### src/rtl/seven_seg_scan_receiver_if.sv
// Pin bundle between a multiplexed 7-segment scanner and its receiver.
// master drives the display pins, slave decodes them.
interface seven_seg_scan_receiver_if;
  logic        DIG_1;
  logic        DIG_2;
  logic        DIG_3;
  logic        DIG_4;
  logic [6:0]  LIGHT_SEG;
  logic        DP;
  logic [3:0]  M_HI;
  logic [3:0]  M_LO;
  logic [3:0]  S_HI;
  logic [3:0]  S_LO;
  logic [12:0] SEC_TOTAL;
  logic        FRAME_VALID;
  logic        VALUE_CHANGED;
  logic        DECODE_ERR;
  logic        SCAN_ERR;
  logic        SCAN_LOST;

  modport master (
    output DIG_1, DIG_2, DIG_3, DIG_4, LIGHT_SEG, DP,
    input  M_HI, M_LO, S_HI, S_LO, SEC_TOTAL,
    input  FRAME_VALID, VALUE_CHANGED,
    input  DECODE_ERR, SCAN_ERR, SCAN_LOST
  );

  modport slave (
    input  DIG_1, DIG_2, DIG_3, DIG_4, LIGHT_SEG, DP,
    output M_HI, M_LO, S_HI, S_LO, SEC_TOTAL,
    output FRAME_VALID, VALUE_CHANGED,
    output DECODE_ERR, SCAN_ERR, SCAN_LOST
  );
endinterface

### src/rtl/seven_seg_scan_receiver.sv
// Samples a scanned 7-segment display, waits for each digit to settle,
// decodes it to BCD and commits coherent MM:SS frames.
module seven_seg_scan_receiver #(
  parameter logic [7:0]  SETTLE_CYC  = 8'd4,
  parameter logic [19:0] TIMEOUT_CYC = 20'h01000,
  parameter logic        SEG_ACTIVE  = 1'b1
) (
  input logic                       CLK,
  input logic                       RES_X,
  seven_seg_scan_receiver_if.slave  bus
);
  typedef enum logic [1:0] {IDLE, SETTLE, HELD} state_e;

  logic [3:0]      dig_q;
  logic [6:0]      seg_q;
  logic            dp_q;
  state_e          state_q, state_d;
  logic [7:0]      cnt_q, cnt_d;
  logic [1:0]      idx_q, idx_d;
  logic [6:0]      pat_q, pat_d;
  logic            cap;
  logic [3:0][3:0] slot_q, slot_d;
  logic [3:0]      sdp_q, sdp_d;
  logic [3:0]      flag_q, flag_d;
  logic [3:0]      all_f;
  logic            pend_q, pend_d;
  logic [19:0]     to_q, to_d;
  logic            lost_set;
  logic            first_q;
  logic [3:0]      mh_q, ml_q, sh_q, sl_q;
  logic [12:0]     sec_q;
  logic            fv_q, vc_q, derr_q, serr_q, lost_q;
  logic            s_none, s_one, s_multi, same;
  logic [1:0]      s_idx;
  logic            ok;
  logic [12:0]     sec_c;
  logic            chg, derr_c;

  function automatic logic [3:0] dec(input logic [6:0] s);
    case (s)
      7'h3F:   dec = 4'd0;
      7'h06:   dec = 4'd1;
      7'h5B:   dec = 4'd2;
      7'h4F:   dec = 4'd3;
      7'h66:   dec = 4'd4;
      7'h6D:   dec = 4'd5;
      7'h7D:   dec = 4'd6;
      7'h07:   dec = 4'd7;
      7'h7F:   dec = 4'd8;
      7'h6F:   dec = 4'd9;
      7'h00:   dec = 4'hF;
      default: dec = 4'hE;
    endcase
  endfunction

  // Register the pins once; segments normalised to lit-high.
  always_ff @(posedge CLK) begin
    if (!RES_X) begin
      dig_q <= 4'd0;
      seg_q <= 7'd0;
      dp_q  <= 1'b0;
    end else begin
      dig_q <= {bus.DIG_4, bus.DIG_3, bus.DIG_2, bus.DIG_1};
      seg_q <= bus.LIGHT_SEG ^ {7{~SEG_ACTIVE}};
      dp_q  <= bus.DP;
    end
  end

  assign s_none  = (dig_q == 4'd0);
  assign s_one   = $onehot(dig_q);
  assign s_multi = !s_none && !s_one;
  assign same    = (s_idx == idx_q) && (seg_q == pat_q);

  // Index of the single active strobe.
  always_comb begin
    s_idx = 2'd0;
    if (s_one) begin
      unique case (1'b1)
        dig_q[0]: s_idx = 2'd0;
        dig_q[1]: s_idx = 2'd1;
        dig_q[2]: s_idx = 2'd2;
        dig_q[3]: s_idx = 2'd3;
      endcase
    end
  end

  // Settle FSM state register.
  always_ff @(posedge CLK) begin
    if (!RES_X) begin
      state_q <= IDLE;
      cnt_q   <= 8'd0;
      idx_q   <= 2'd0;
      pat_q   <= 7'd0;
    end else begin
      state_q <= state_d;
      cnt_q   <= cnt_d;
      idx_q   <= idx_d;
      pat_q   <= pat_d;
    end
  end

  // Settle FSM next state: count identical samples, capture once.
  always_comb begin
    state_d = state_q;
    cnt_d   = cnt_q;
    idx_d   = idx_q;
    pat_d   = pat_q;
    cap     = 1'b0;
    if (!s_one) begin
      state_d = IDLE;
      cnt_d   = 8'd0;
    end else if (state_q == IDLE || !same) begin
      state_d = SETTLE;
      cnt_d   = 8'd1;
      idx_d   = s_idx;
      pat_d   = seg_q;
    end else if (state_q == SETTLE) begin
      if (cnt_q >= SETTLE_CYC) begin
        cap     = 1'b1;
        state_d = HELD;
      end else begin
        cnt_d = cnt_q + 8'd1;
      end
    end
  end

  // Frame slots, timeout and commit request.
  always_comb begin
    slot_d   = slot_q;
    sdp_d    = sdp_q;
    flag_d   = flag_q;
    pend_d   = 1'b0;
    to_d     = to_q;
    all_f    = flag_q;
    lost_set = 1'b0;
    if (cap) begin
      slot_d[idx_q] = dec(pat_q);
      sdp_d[idx_q]  = dp_q;
      all_f[idx_q]  = 1'b1;
      to_d          = 20'd0;
      if (all_f == 4'hF) begin
        flag_d = 4'd0;
        pend_d = 1'b1;
      end else begin
        flag_d = all_f;
      end
    end else if (to_q != TIMEOUT_CYC) begin
      to_d = to_q + 20'd1;
      if (to_d == TIMEOUT_CYC) begin
        lost_set = 1'b1;
        flag_d   = 4'd0;
      end
    end
  end

  assign ok = (slot_q[0] <= 4'd9) && (slot_q[1] <= 4'd9) &&
              (slot_q[2] <= 4'd9) && (slot_q[3] <= 4'd9);
  assign sec_c = ok ? 13'(slot_q[0]) * 13'd600 +
                      13'(slot_q[1]) * 13'd60 +
                      13'(slot_q[2]) * 13'd10 +
                      13'(slot_q[3])
                    : 13'd0;
  assign chg = first_q ||
    ({slot_q[0], slot_q[1], slot_q[2], slot_q[3]} !=
     {mh_q, ml_q, sh_q, sl_q});
  assign derr_c = (slot_q[0] >= 4'hE) || (slot_q[1] >= 4'hE) ||
                  (slot_q[2] >= 4'hE) || (slot_q[3] >= 4'hE) ||
                  (|sdp_q);

  // Frame state, error flags and committed outputs.
  always_ff @(posedge CLK) begin
    if (!RES_X) begin
      slot_q  <= '0;
      sdp_q   <= 4'd0;
      flag_q  <= 4'd0;
      pend_q  <= 1'b0;
      to_q    <= 20'd0;
      first_q <= 1'b1;
      mh_q    <= 4'hF;
      ml_q    <= 4'hF;
      sh_q    <= 4'hF;
      sl_q    <= 4'hF;
      sec_q   <= 13'd0;
      fv_q    <= 1'b0;
      vc_q    <= 1'b0;
      derr_q  <= 1'b0;
      serr_q  <= 1'b0;
      lost_q  <= 1'b0;
    end else begin
      slot_q <= slot_d;
      sdp_q  <= sdp_d;
      flag_q <= flag_d;
      pend_q <= pend_d;
      to_q   <= to_d;
      fv_q   <= pend_q;
      vc_q   <= pend_q && chg;
      serr_q <= serr_q | s_multi;
      if (pend_q) begin
        first_q <= 1'b0;
        mh_q    <= slot_q[0];
        ml_q    <= slot_q[1];
        sh_q    <= slot_q[2];
        sl_q    <= slot_q[3];
        sec_q   <= sec_c;
        derr_q  <= derr_c;
        lost_q  <= 1'b0;
      end else if (lost_set) begin
        lost_q <= 1'b1;
      end
    end
  end

  assign bus.M_HI          = mh_q;
  assign bus.M_LO          = ml_q;
  assign bus.S_HI          = sh_q;
  assign bus.S_LO          = sl_q;
  assign bus.SEC_TOTAL     = sec_q;
  assign bus.FRAME_VALID   = fv_q;
  assign bus.VALUE_CHANGED = vc_q;
  assign bus.DECODE_ERR    = derr_q;
  assign bus.SCAN_ERR      = serr_q;
  assign bus.SCAN_LOST     = lost_q;
endmodule

### src/flat_wrapper.sv
// flat-port wrapper written by rule: the top's interface ports become plain ports
module seven_seg_scan_receiver_flat 
#(
  parameter logic [7:0]  SETTLE_CYC  = 8'd4,
  parameter logic [19:0] TIMEOUT_CYC = 20'h01000,
  parameter logic        SEG_ACTIVE  = 1'b1
)
  (CLK, RES_X, bus_DIG_1, bus_DIG_2, bus_DIG_3, bus_DIG_4, bus_LIGHT_SEG, bus_DP, bus_M_HI, bus_M_LO, bus_S_HI, bus_S_LO, bus_SEC_TOTAL, bus_FRAME_VALID, bus_VALUE_CHANGED, bus_DECODE_ERR, bus_SCAN_ERR, bus_SCAN_LOST);
  seven_seg_scan_receiver_if bus_i ();
  input logic CLK;
  input logic RES_X;
  input wire logic [$bits(bus_i.DIG_1)-1:0] bus_DIG_1;
  input wire logic [$bits(bus_i.DIG_2)-1:0] bus_DIG_2;
  input wire logic [$bits(bus_i.DIG_3)-1:0] bus_DIG_3;
  input wire logic [$bits(bus_i.DIG_4)-1:0] bus_DIG_4;
  input wire logic [$bits(bus_i.LIGHT_SEG)-1:0] bus_LIGHT_SEG;
  input wire logic [$bits(bus_i.DP)-1:0] bus_DP;
  output wire logic [$bits(bus_i.M_HI)-1:0] bus_M_HI;
  output wire logic [$bits(bus_i.M_LO)-1:0] bus_M_LO;
  output wire logic [$bits(bus_i.S_HI)-1:0] bus_S_HI;
  output wire logic [$bits(bus_i.S_LO)-1:0] bus_S_LO;
  output wire logic [$bits(bus_i.SEC_TOTAL)-1:0] bus_SEC_TOTAL;
  output wire logic [$bits(bus_i.FRAME_VALID)-1:0] bus_FRAME_VALID;
  output wire logic [$bits(bus_i.VALUE_CHANGED)-1:0] bus_VALUE_CHANGED;
  output wire logic [$bits(bus_i.DECODE_ERR)-1:0] bus_DECODE_ERR;
  output wire logic [$bits(bus_i.SCAN_ERR)-1:0] bus_SCAN_ERR;
  output wire logic [$bits(bus_i.SCAN_LOST)-1:0] bus_SCAN_LOST;
  assign bus_i.DIG_1 = bus_DIG_1;
  assign bus_i.DIG_2 = bus_DIG_2;
  assign bus_i.DIG_3 = bus_DIG_3;
  assign bus_i.DIG_4 = bus_DIG_4;
  assign bus_i.LIGHT_SEG = bus_LIGHT_SEG;
  assign bus_i.DP = bus_DP;
  assign bus_M_HI = bus_i.M_HI;
  assign bus_M_LO = bus_i.M_LO;
  assign bus_S_HI = bus_i.S_HI;
  assign bus_S_LO = bus_i.S_LO;
  assign bus_SEC_TOTAL = bus_i.SEC_TOTAL;
  assign bus_FRAME_VALID = bus_i.FRAME_VALID;
  assign bus_VALUE_CHANGED = bus_i.VALUE_CHANGED;
  assign bus_DECODE_ERR = bus_i.DECODE_ERR;
  assign bus_SCAN_ERR = bus_i.SCAN_ERR;
  assign bus_SCAN_LOST = bus_i.SCAN_LOST;
  seven_seg_scan_receiver #(.SETTLE_CYC(SETTLE_CYC), .TIMEOUT_CYC(TIMEOUT_CYC), .SEG_ACTIVE(SEG_ACTIVE)) u_core (.CLK(CLK), .RES_X(RES_X), .bus(bus_i));
endmodule
### config.mk
export PLATFORM = ihp-sg13g2
export DESIGN_NAME = seven_seg_scan_receiver_flat
export DESIGN_NICKNAME = d
export VERILOG_FILES = /design/src/rtl/seven_seg_scan_receiver_if.sv /design/src/rtl/seven_seg_scan_receiver.sv /design/src/flat_wrapper.sv
export SDC_FILE = /design/constraint.sdc
export NUM_CORES = 1
export LEC_CHECK = 0
export BUFFER_PORTS_ARGS = -buffer_cell sg13g2_buf_2
export CORE_MARGIN = 20
export CORE_UTILIZATION = 60
export DETAILED_ROUTE_END_ITERATION = 7
export PLACE_DENSITY = 0.86
export SYNTH_ARGS = -nofsm -noshare
export SYNTH_HDL_FRONTEND = slang
export SYNTH_SLANG_ARGS = --single-unit
### constraint.sdc
create_clock -name CLK -period 2.38 [get_ports CLK]
set_input_delay 0.476 -clock CLK [delete_from_list [all_inputs] [get_ports CLK]]
set_output_delay 0.476 -clock CLK [all_outputs]
set_load 0.02 [all_outputs]
# [Word level (Yosys, flattened, before mapping)]
# Cells that the tools add are included.
# Widths: inputs -> output; s select.
[word_totals] ff_bits=111 inputBits=14 wordCells=138
[classes] addsub=8 mul=3 magnitude_cmp=11 n_eq_ne=19 muxes=29 bitwise_logic=5 reduce_logical=35
[ops] cell="$eq 7x7->1 const B" count=7
[ops] cell="$pmux 4 s11" count=1
[ops] cell="$mux 4" count=6
[ops] cell="$add 20x1->20 const B" count=1
[ops] cell="$eq 20x13->1 const B" count=1
[ops] cell="$ne 20x13->1 const B" count=1
[ops] cell="$bwmux 16" count=1
[ops] cell="$ge 4x4->1 const B" count=4
[ops] cell="$le 4x4->1 const B" count=4
[ops] cell="$ne 16x16->1" count=1
[ops] cell="$reduce_and 2->1" count=8
[ops] cell="$mux 1" count=15
[ops] cell="$eq 7x3->1 const B" count=2
[ops] cell="$add 13x10->13" count=1
[ops] cell="$add 13x4->13" count=1
[ops] cell="$add 13x8->13" count=1
[ops] cell="$mux 13" count=1
[ops] cell="$mul 4x7->10 const B" count=1
[ops] cell="$add 8x1->8 const B" count=1
[ops] cell="$demux 4 s2" count=1
[ops] cell="$ge 8x3->1 const B" count=1
[ops] cell="$mul 4x4->8 const B" count=1
[ops] cell="$pmux 2 s4" count=1
[ops] cell="$reduce_bool 2->1" count=4
[ops] cell="other kinds (27)" count=44

# [Depth between registers and ports, before layout]
# Gate-level depths: netlist of the first run.
[depth] depth_word=12 ltp_mapped=14

# [Least setup slack after synthesis of the first run]
# No wires, ideal clock.
[synth_timing] path_type="reg-to-reg" from="register u_core.slot_q[6] (netlist bit)" to="register u_core.sec_q[11], in the netlist u_core.bus.SEC_TOTAL[11]" setup_time_ps=127 arrival_ps=1814 slack_ps=439 path_stages_with_launch=14 period_less_slack_ps=1941 path_cell_list="dfrbpq_1 buf_16 or3_1 buf_8 xnor2_1 xor2_1 xnor2_1 xor2_1 nand3_1 and4_2 a221oi_1 nand2b_1 mux2_1 a22oi_1"
[synth_between] elab_chain_len=5
[synth_lines] element="from (decl)" line="seven_seg_scan_receiver.sv:22" source="logic [3:0][3:0] slot_q, slot_d;"
[synth_lines] element="from (signal assigned)" line="seven_seg_scan_receiver.sv:190" source="slot_q <= slot_d;"
[synth_lines] element="$mul 4x4->8 / $le 4x4->1 (equally long branches)" line="seven_seg_scan_receiver.sv:159, seven_seg_scan_receiver.sv:156"
[synth_lines] element="$add 13x10->13 / $logic_and 1x1->1 (equally long branches)" line="seven_seg_scan_receiver.sv:158, seven_seg_scan_receiver.sv:156"
[synth_lines] element="$add 13x8->13 / $logic_and 1x1->1 (equally long branches)" line="seven_seg_scan_receiver.sv:159, seven_seg_scan_receiver.sv:156"
[synth_lines] element="$add 13x4->13 / $logic_and 1x1->1 (equally long branches)" line="seven_seg_scan_receiver.sv:160, seven_seg_scan_receiver.sv:157"
[synth_lines] element="$mux 13 (*)" line="seven_seg_scan_receiver.sv:158" source="assign sec_c = ok ? 13'(slot_q[0]) * 13'd600 +"
[synth_lines] element="to (signal assigned)" line="seven_seg_scan_receiver.sv:183" source="sec_q <= 13'd0;"
[synth_lines] element="to (signal assigned)" line="seven_seg_scan_receiver.sv:204" source="sec_q <= sec_c;"
[synth_lines] element="to (decl)" line="seven_seg_scan_receiver.sv:31" source="logic [12:0] sec_q;"
# Every way passes the cells marked *; elsewhere a longest branch is shown, timed or not.
# A chain may end at the register's enable or synchronous reset.

# [Worst setup path in the final report of the first run]
[layout_timing] from="register u_core.slot_q[5] (netlist bit)" to="register u_core.sec_q[11], in the netlist u_core.bus.SEC_TOTAL[11]"
# Same word-level chain as after synthesis.

==> impl_results.md, run 1 <==
- Worst slew margin: 82.6%
- Die height: 183 um
- Share of cells above drive strength 1: roughly 7.4%
- Starting Density: 61.7%
- Total core area: about 0.02 sq mm
- Fillers: 910
- Post-Syn Area: 0.0123 sq mm
- Internal Power: 3.58 mW
- ANT nets after route: 0
- Slew at the pin with the worst max-slew slack: 0.437 ns
- Routability cong.: 0.499
- Sequential fraction of the synthesis area: 44.1%
- Largest net degree at the start of global routing: 17
- Yosys reg bits: about 110
- Row count: 37
- DR top layer: Metal5
- DR vias: 5550
- Hold buffer count at cts: 0
- HPWL after detailed placement: 15800 um
- Vias in the first global route: 5527
- Tapcell Cnt: 0
- Avg Synthesized Cell Area: about 16 sq um
- Worst Skew: 0.0162 ns
- Final Cycle Share: between 90% and 100%
- Clock power frac: a little over a third
- I/O pin cnt: 48
- Clock tree from TritonCTS: done
- Final Critical Period: between 2 and 2.5 ns
- Critical Path Source Type: flip-flop
- Area occupied by registers: 0.00544 sq mm
- Main synth FF type: dfrbpq_1
- Data required, critical path: 2.55 ns
- Die width: 183 um
- Warnings, synthesis: 1
- Max-Cap Viols: 0
- ANT cells: 0
- Comb pwr share: roughly 3.4%
- Post-synthesis compound-gate area fraction: 8.99%
- Clk slew on worst S/H paths: 0.03 ns
- Max VDD drop: about 5.7 mV
- Drt pass-1 iters: 5
- Critical Path Sink Type: flip-flop
- First-pass GRT wire length: 33900 um
- Wire per inst: 21.7 um
- Post-cts resize count: 0
- Multi-input gate area: 0.00609 sq mm
- Fin Setup TNS: 0 ns
- Final Max Slew Viols: 0
- Metal2 wire length: 11400 um
- Post-Syn Instances: 786
- Switching Fraction: 14.8%
- Synth cell types: 36
- # DRC: 0
- Initial antenna violation count: 0
- Worst-Skew Late Latency: 0.30 ns
- XOR/XNOR Fraction of Synth Area: a little over a tenth
- First DRT Iteration DRCs: 376
- Die area: roughly 0.034 sq mm
- NetSw: 624 uW
- Fin util: 70.1%
- Total grt overflow: 0
- Failing checks: fanout limit
- Fmax: about 0.46 GHz
- Sequential fraction of design power: 60.2%
- Final setup violation count: 0
- Detail-routed via count per cell: 5.82
- RSZ-0062 raised after global routing: false
- Syn-to-layout area delta: 13.7%
- Routed length on Metal3: 8540 um
- TritonCTS buffer count: 17
- Power Dens Cells: 300 mW/mm^2
- PortBufs: 47
- LEAKAGE: 455 nW
- CTS Buffer Depth: 2
- Largest family of logic cells by synthesized area: simple AND/OR/NAND/NOR gates
- TritonCTS Sinks: 111
- GRT Resource Usage Total: 8.48%
- Pins over their fanout limit: 1
- Worst-path fanout max: 6
- Crit path DAT: 2.35 ns
- Setup Buffers After CTS: 0
- Final hold vios: 0
- Post-Route WL: 20700 um
- CTS root buffer: buf_8
- Nets@finish: 969
- Simple-gate share of the synthesized area: 25.9%
- Mux contribution to synthesized area: 3.84%
- Metal4 routed wirelength: ~700 um
- Critical path type: reg -> reg
- Most frequent cells in the layout: dfrbpq_1, tiehi, nand2_1
- Status: complete, but fails checks
- HP Class: reg -> reg
- H-tree levels: 4
-- area by class of cell --
class | count | share of cell area [%]
Clock inverter | 1 | 0.0388
Timing Repair Buffer | 98 | 5.72
Multi-Input combinational cell | 591 | 43.4
Inverter | 25 | 0.983
Sequential cell | 111 | 38.8
Tie cell | 111 | 5.74
Clock buffer | 17 | 5.34
-- routing by layer --
layer,up-vias,global-route usage [%]
Metal1,2938,-
Metal5,-,0
Metal2,2465,22.9
Metal4,2,0.108
Metal3,145,12.2
-- cells by family after synthesis --
family          after synthesis
simple gates                363
xor+xnor                     90
buf+inv                      83
other cells                   1
mux                          26
compound gates              112
flops                       111
-- final timing paths --
check | to | depth (start not counted) | slack [ns] | startpoint
worst max-delay path | u_core.bus.SEC_TOTAL[11] | 12 | 0.20 | u_core.slot_q[5]
worst min-delay path | u_core.cnt_q[4] | 1 | 0.27 | u_core.cnt_q[4]
worst max register to register | u_core.bus.SEC_TOTAL[11] | 12 | 0.20 | u_core.slot_q[5]
worst min register to register | u_core.cnt_q[4] | 1 | 0.27 | u_core.cnt_q[4]
-- cells in the mapped netlist, types with 8 or more instances --
| master | n | area [sq um] |
|---|---|---|
| a22oi_1 | 14 | 152 |
| mux2_1 | 25 | 454 |
| xor2_1 | 38 | 552 |
| and2_1 | 62 | 562 |
| nor2_1 | 56 | 406 |
| xnor2_1 | 52 | 755 |
| nor2b_1 | 28 | 254 |
| inv_1 | 24 | 131 |
| dfrbpq_1 | 111 | 5440 |
| buf_1 | 37 | 269 |
| a221oi_1 | 8 | 116 |
| nand3_1 | 39 | 354 |
| nor3_1 | 17 | 154 |
| nand2_1 | 71 | 515 |
| or2_1 | 15 | 136 |
| o21ai_1 | 56 | 508 |
| nor4_1 | 14 | 152 |
| nand4_1 | 10 | 109 |
| buf_8 | 10 | 236 |
| nand2b_1 | 28 | 254 |
| a21oi_1 | 27 | 245 |
-- power groups by stage --
stage                     Combinational [mW]  Sequential (mW)  Clock (mW)
after floorplan                        0.114             2.55           0
after detailed placement               0.139             2.55           0
after CTS                              0.140             2.53        1.56
final                                  0.143             2.53        1.53
after global routing                   0.162             2.53        1.61
after global placement                 0.137             2.55           0
-- critical path, stage by stage (launching register included) --
cell and delay [ns]:
dfrbpq_1 0.23, or3_1 0.24, o21ai_1 0.28, buf_1 0.20
nor3_1 0.06, a21o_1 0.13, a21oi_1 0.09, xnor2_1 0.20
nand3_1 0.11, a221oi_1 0.13, nand2b_1 0.13, mux2_1 0.17
a22oi_1 0.09
-- state kept, by name (all words and copies together), names as in the netlist, 7 cells and up --
| register | flops |
|---|---|
| u_core.pat_q | 7 |
| u_core.cnt_q | 8 |
| u_core.slot_q | 16 |
| u_core.seg_q | 7 |
| u_core.to_q | 20 |
| u_core.bus.SEC_TOTAL | 13 |
-- per-stage QoR --
step / instance area, sq um / total power, mW / hold slack [ns] / worst slack, ns / instances
after CTS: 14000 / 4.23 / 0.273 / 0.230 / 954
after global placement: 13300 / 2.69 / 0.262 / 0.282 / 936
final: 14000 / 4.20 / 0.273 / 0.197 / 954
after global routing: 14000 / 4.31 / 0.273 / 0.0141 / 954
after floorplan: 13100 / 2.66 / 0.252 / 0.439 / 896
after detailed placement: 13300 / 2.69 / 0.263 / 0.245 / 936
Power figures use the tool's default switching activity.
==> run 2, diff against run 1 <==
- ABC_AREA: not set -> 1
- PLACE_DENSITY: 0.86 -> 0.87
==> impl_results.md, run 2 <==
- Status: complete, but fails checks
- Failing checks: fanout limit
- Buf/Inv on CP: 2
- H-tree levels: 4
- Syn-to-layout area delta: 17.6%
- HPWL after detailed placement: 15800 um
- LEAKAGE: 400 nW
- Worst-Skew Late Latency: ~0.30 ns
- Post-Syn Instances: 825
- GRT Resource Usage Total: 8.79%
- Hold_ws: approximately 0.28 ns
- Warnings, synthesis: 1
- DR vias: about 5.8k
- Critical Path Sink Type: flip-flop
- Critical path cell sequence: nand2_2, nor2_2, nand2_2, nor3_2, nand2_2, nor2b_2, nand2_2, nor3_2, nand2_2, nor3_2, nand2_2, nor2_2, inv_2, nor2b_2, nand3_1, xor2_1, nand3_1, and2_2, buf_1, nand2_2, a21oi_1
- Routability cong.: 0.495
- I/O pin cnt: 48
- Crit path DAT: 2.47 ns
- Clk slew on worst S/H paths: approximately 0.03 ns
- Multi-input gate area: about 0.005 sq mm
- Drt pass-1 iters: 4
- PortBufs: 47
- Post-Route WL: 20300 um
- ANT nets after route: 0
- Slowest CP cell: dfrbpq_2
- Critical Path Source Type: flip-flop
- CP peak stage delay: 0.19 ns
- Total core area: ~0.019 sq mm
- Largest register FFs: 20
- Family with the most delay on the worst path: simple AND/OR/NAND/NOR gates
- Synth top cells by count: inv_1, nand2_1, dfrbpq_1
- Sequential fraction of the synthesis area: 46.9%
- Post-Syn Area: 0.0116 sq mm
- First-pass GRT wire length: 32900 um
- Tapcell Cnt: 0
- Avg Synthesized Cell Area: 14.1 sq um
- Most common cell after layout, fill and taps aside: inv_1
- Total grt overflow: 0
- # DRC: 0
- Largest net degree at the start of global routing: 17
- Die area: 0.0321 sq mm
- Final Critical Period: 2.30 ns
- Die height: 179 um
- Worst slew margin: between 80% and 90%
- Most used cell along the critical path: nand2_2
- Power Dens Cells: 310 mW/mm^2
- Wire per inst: roughly 20 um
- Slew at the pin with the worst max-slew slack: about 0.44 ns
- Area occupied by registers: 0.00545 sq mm
- Largest Register: u_core.to_q
- Synth cell types: 34
- Data required, critical path: 2.55 ns
- TritonCTS Sinks: 111
- TritonCTS buffer count: 17
- Row count: 36
- Vias in the first global route: approximately 5.4k
- Final hold vios: 0
- Final setup violation count: 0
- ANT cells: 0
- Max-Cap Viols: 0
- Fmax: 0.435 GHz
- Critical path type: reg -> reg
- Placed Cells: 981
- Worst Skew: around 0.0046 ns
- Most common cell in the netlist: inv_1
- Final Max Slew Viols: 0
- Fin util: 72.3%
- CTS root buffer: buf_8
- Nets@finish: 1031
- Starting Density: 61.4%
- Largest area contributor in the netlist: dfrbpq_1
- Pins over their fanout limit: 1
- First DRT Iteration DRCs: 366
- Detail-routed via count per cell: between 5 and 6
- Die width: 179 um
- HP Class: reg -> reg
- Overall power: 4.24 mW
- Final Cycle Share: between 90 and 100%
- Most frequent cells in the layout: inv_1, nand2_1, tiehi
- CTS Buffer Depth: 2
- Initial antenna violation count: 0
- Worst-path fanout max: 5
- Max VDD drop: 9.59 mV
- Clock tree from TritonCTS: done
- Main synth FF type: dfrbpq_1
- Fillers: 883
- Top cell type's share of synthesized area: 46.9%
- Final cell count without fillers: 1016
- Synth area leaders: dfrbpq_1, nand2_1, inv_1, nor2_1, o21ai_1
- RSZ-0062 raised after global routing: true
- Share of cells above drive strength 1: 11.2%
- Yosys reg bits: 111
[run 2: power by group]
part	internal (mW)	switching (mW)	total, mW
Combinational	0.0536	0.123	0.177
Clock	1.01	0.505	1.51
Sequential	2.52	0.0225	2.55
[run 2: logic make-up (layout without fill, tap and decap cells)]
family | Yosys count | after routing | synth area share (%)
buffers and inverters | 161 | 242 | 8.95
other | 1 | 111 | 0.0626
DFF | 111 | 111 | 46.9
xor gates and xnor gates | 48 | 48 | 6.01
and+or+nand+nor | 375 | 375 | 27.4
AOI/OAI and AO/OA | 129 | 129 | 10.7
[run 2: cell type report]
class,count,share of cell area [%]
Timing Repair Buffer,94,5.72
Clock buffer,17,5.49
Clock inverter,1,0.0399
Inverter,130,5.27
Sequential cell,111,40.0
Multi-Input combinational cell,552,37.6
Tie cell,111,5.90
[run 2: path summary, 6_finish.rpt]
kind / startpoint / end / slack, ns / depth (start not counted)
worst max register to register: u_core.to_q[1] / u_core.flag_q[2] / 0.08 / 21
worst max-delay path: u_core.to_q[1] / u_core.flag_q[2] / 0.08 / 21
worst min-delay path: u_core.cnt_q[7] / u_core.cnt_q[7] / 0.28 / 1
worst min register to register: u_core.cnt_q[7] / u_core.cnt_q[7] / 0.28 / 1
[run 2: what timing repair did]
action                                  in CTS  in global routing
setup buffers                                0                 19
resized for setup                            0                 20
endpoints found under the setup margin       0                  8
hold buffers                                 0                  0
[run 2: per-stage QoR]
stage / worst slack (ns) / setup TNS [ns] / instance area (sq um)
CTS: 0.112 / 0 / 13500
detailed placement: 0.156 / 0 / 12700
global route: -0.163 / -0.579 / 13600
global placement: 0.238 / 0 / 12700
floorplan: 0.486 / 0 / 12400
finish: 0.0800 / 0 / 13600
[run 2: metal layers]
metal	global-route usage [%]	routed length [um]	vias up
Metal3	12.2	8050	200
Metal2	24.3	11000	2538
Metal4	0.0286	1230	0
Metal5	0	0	-
Metal1	-	-	3021
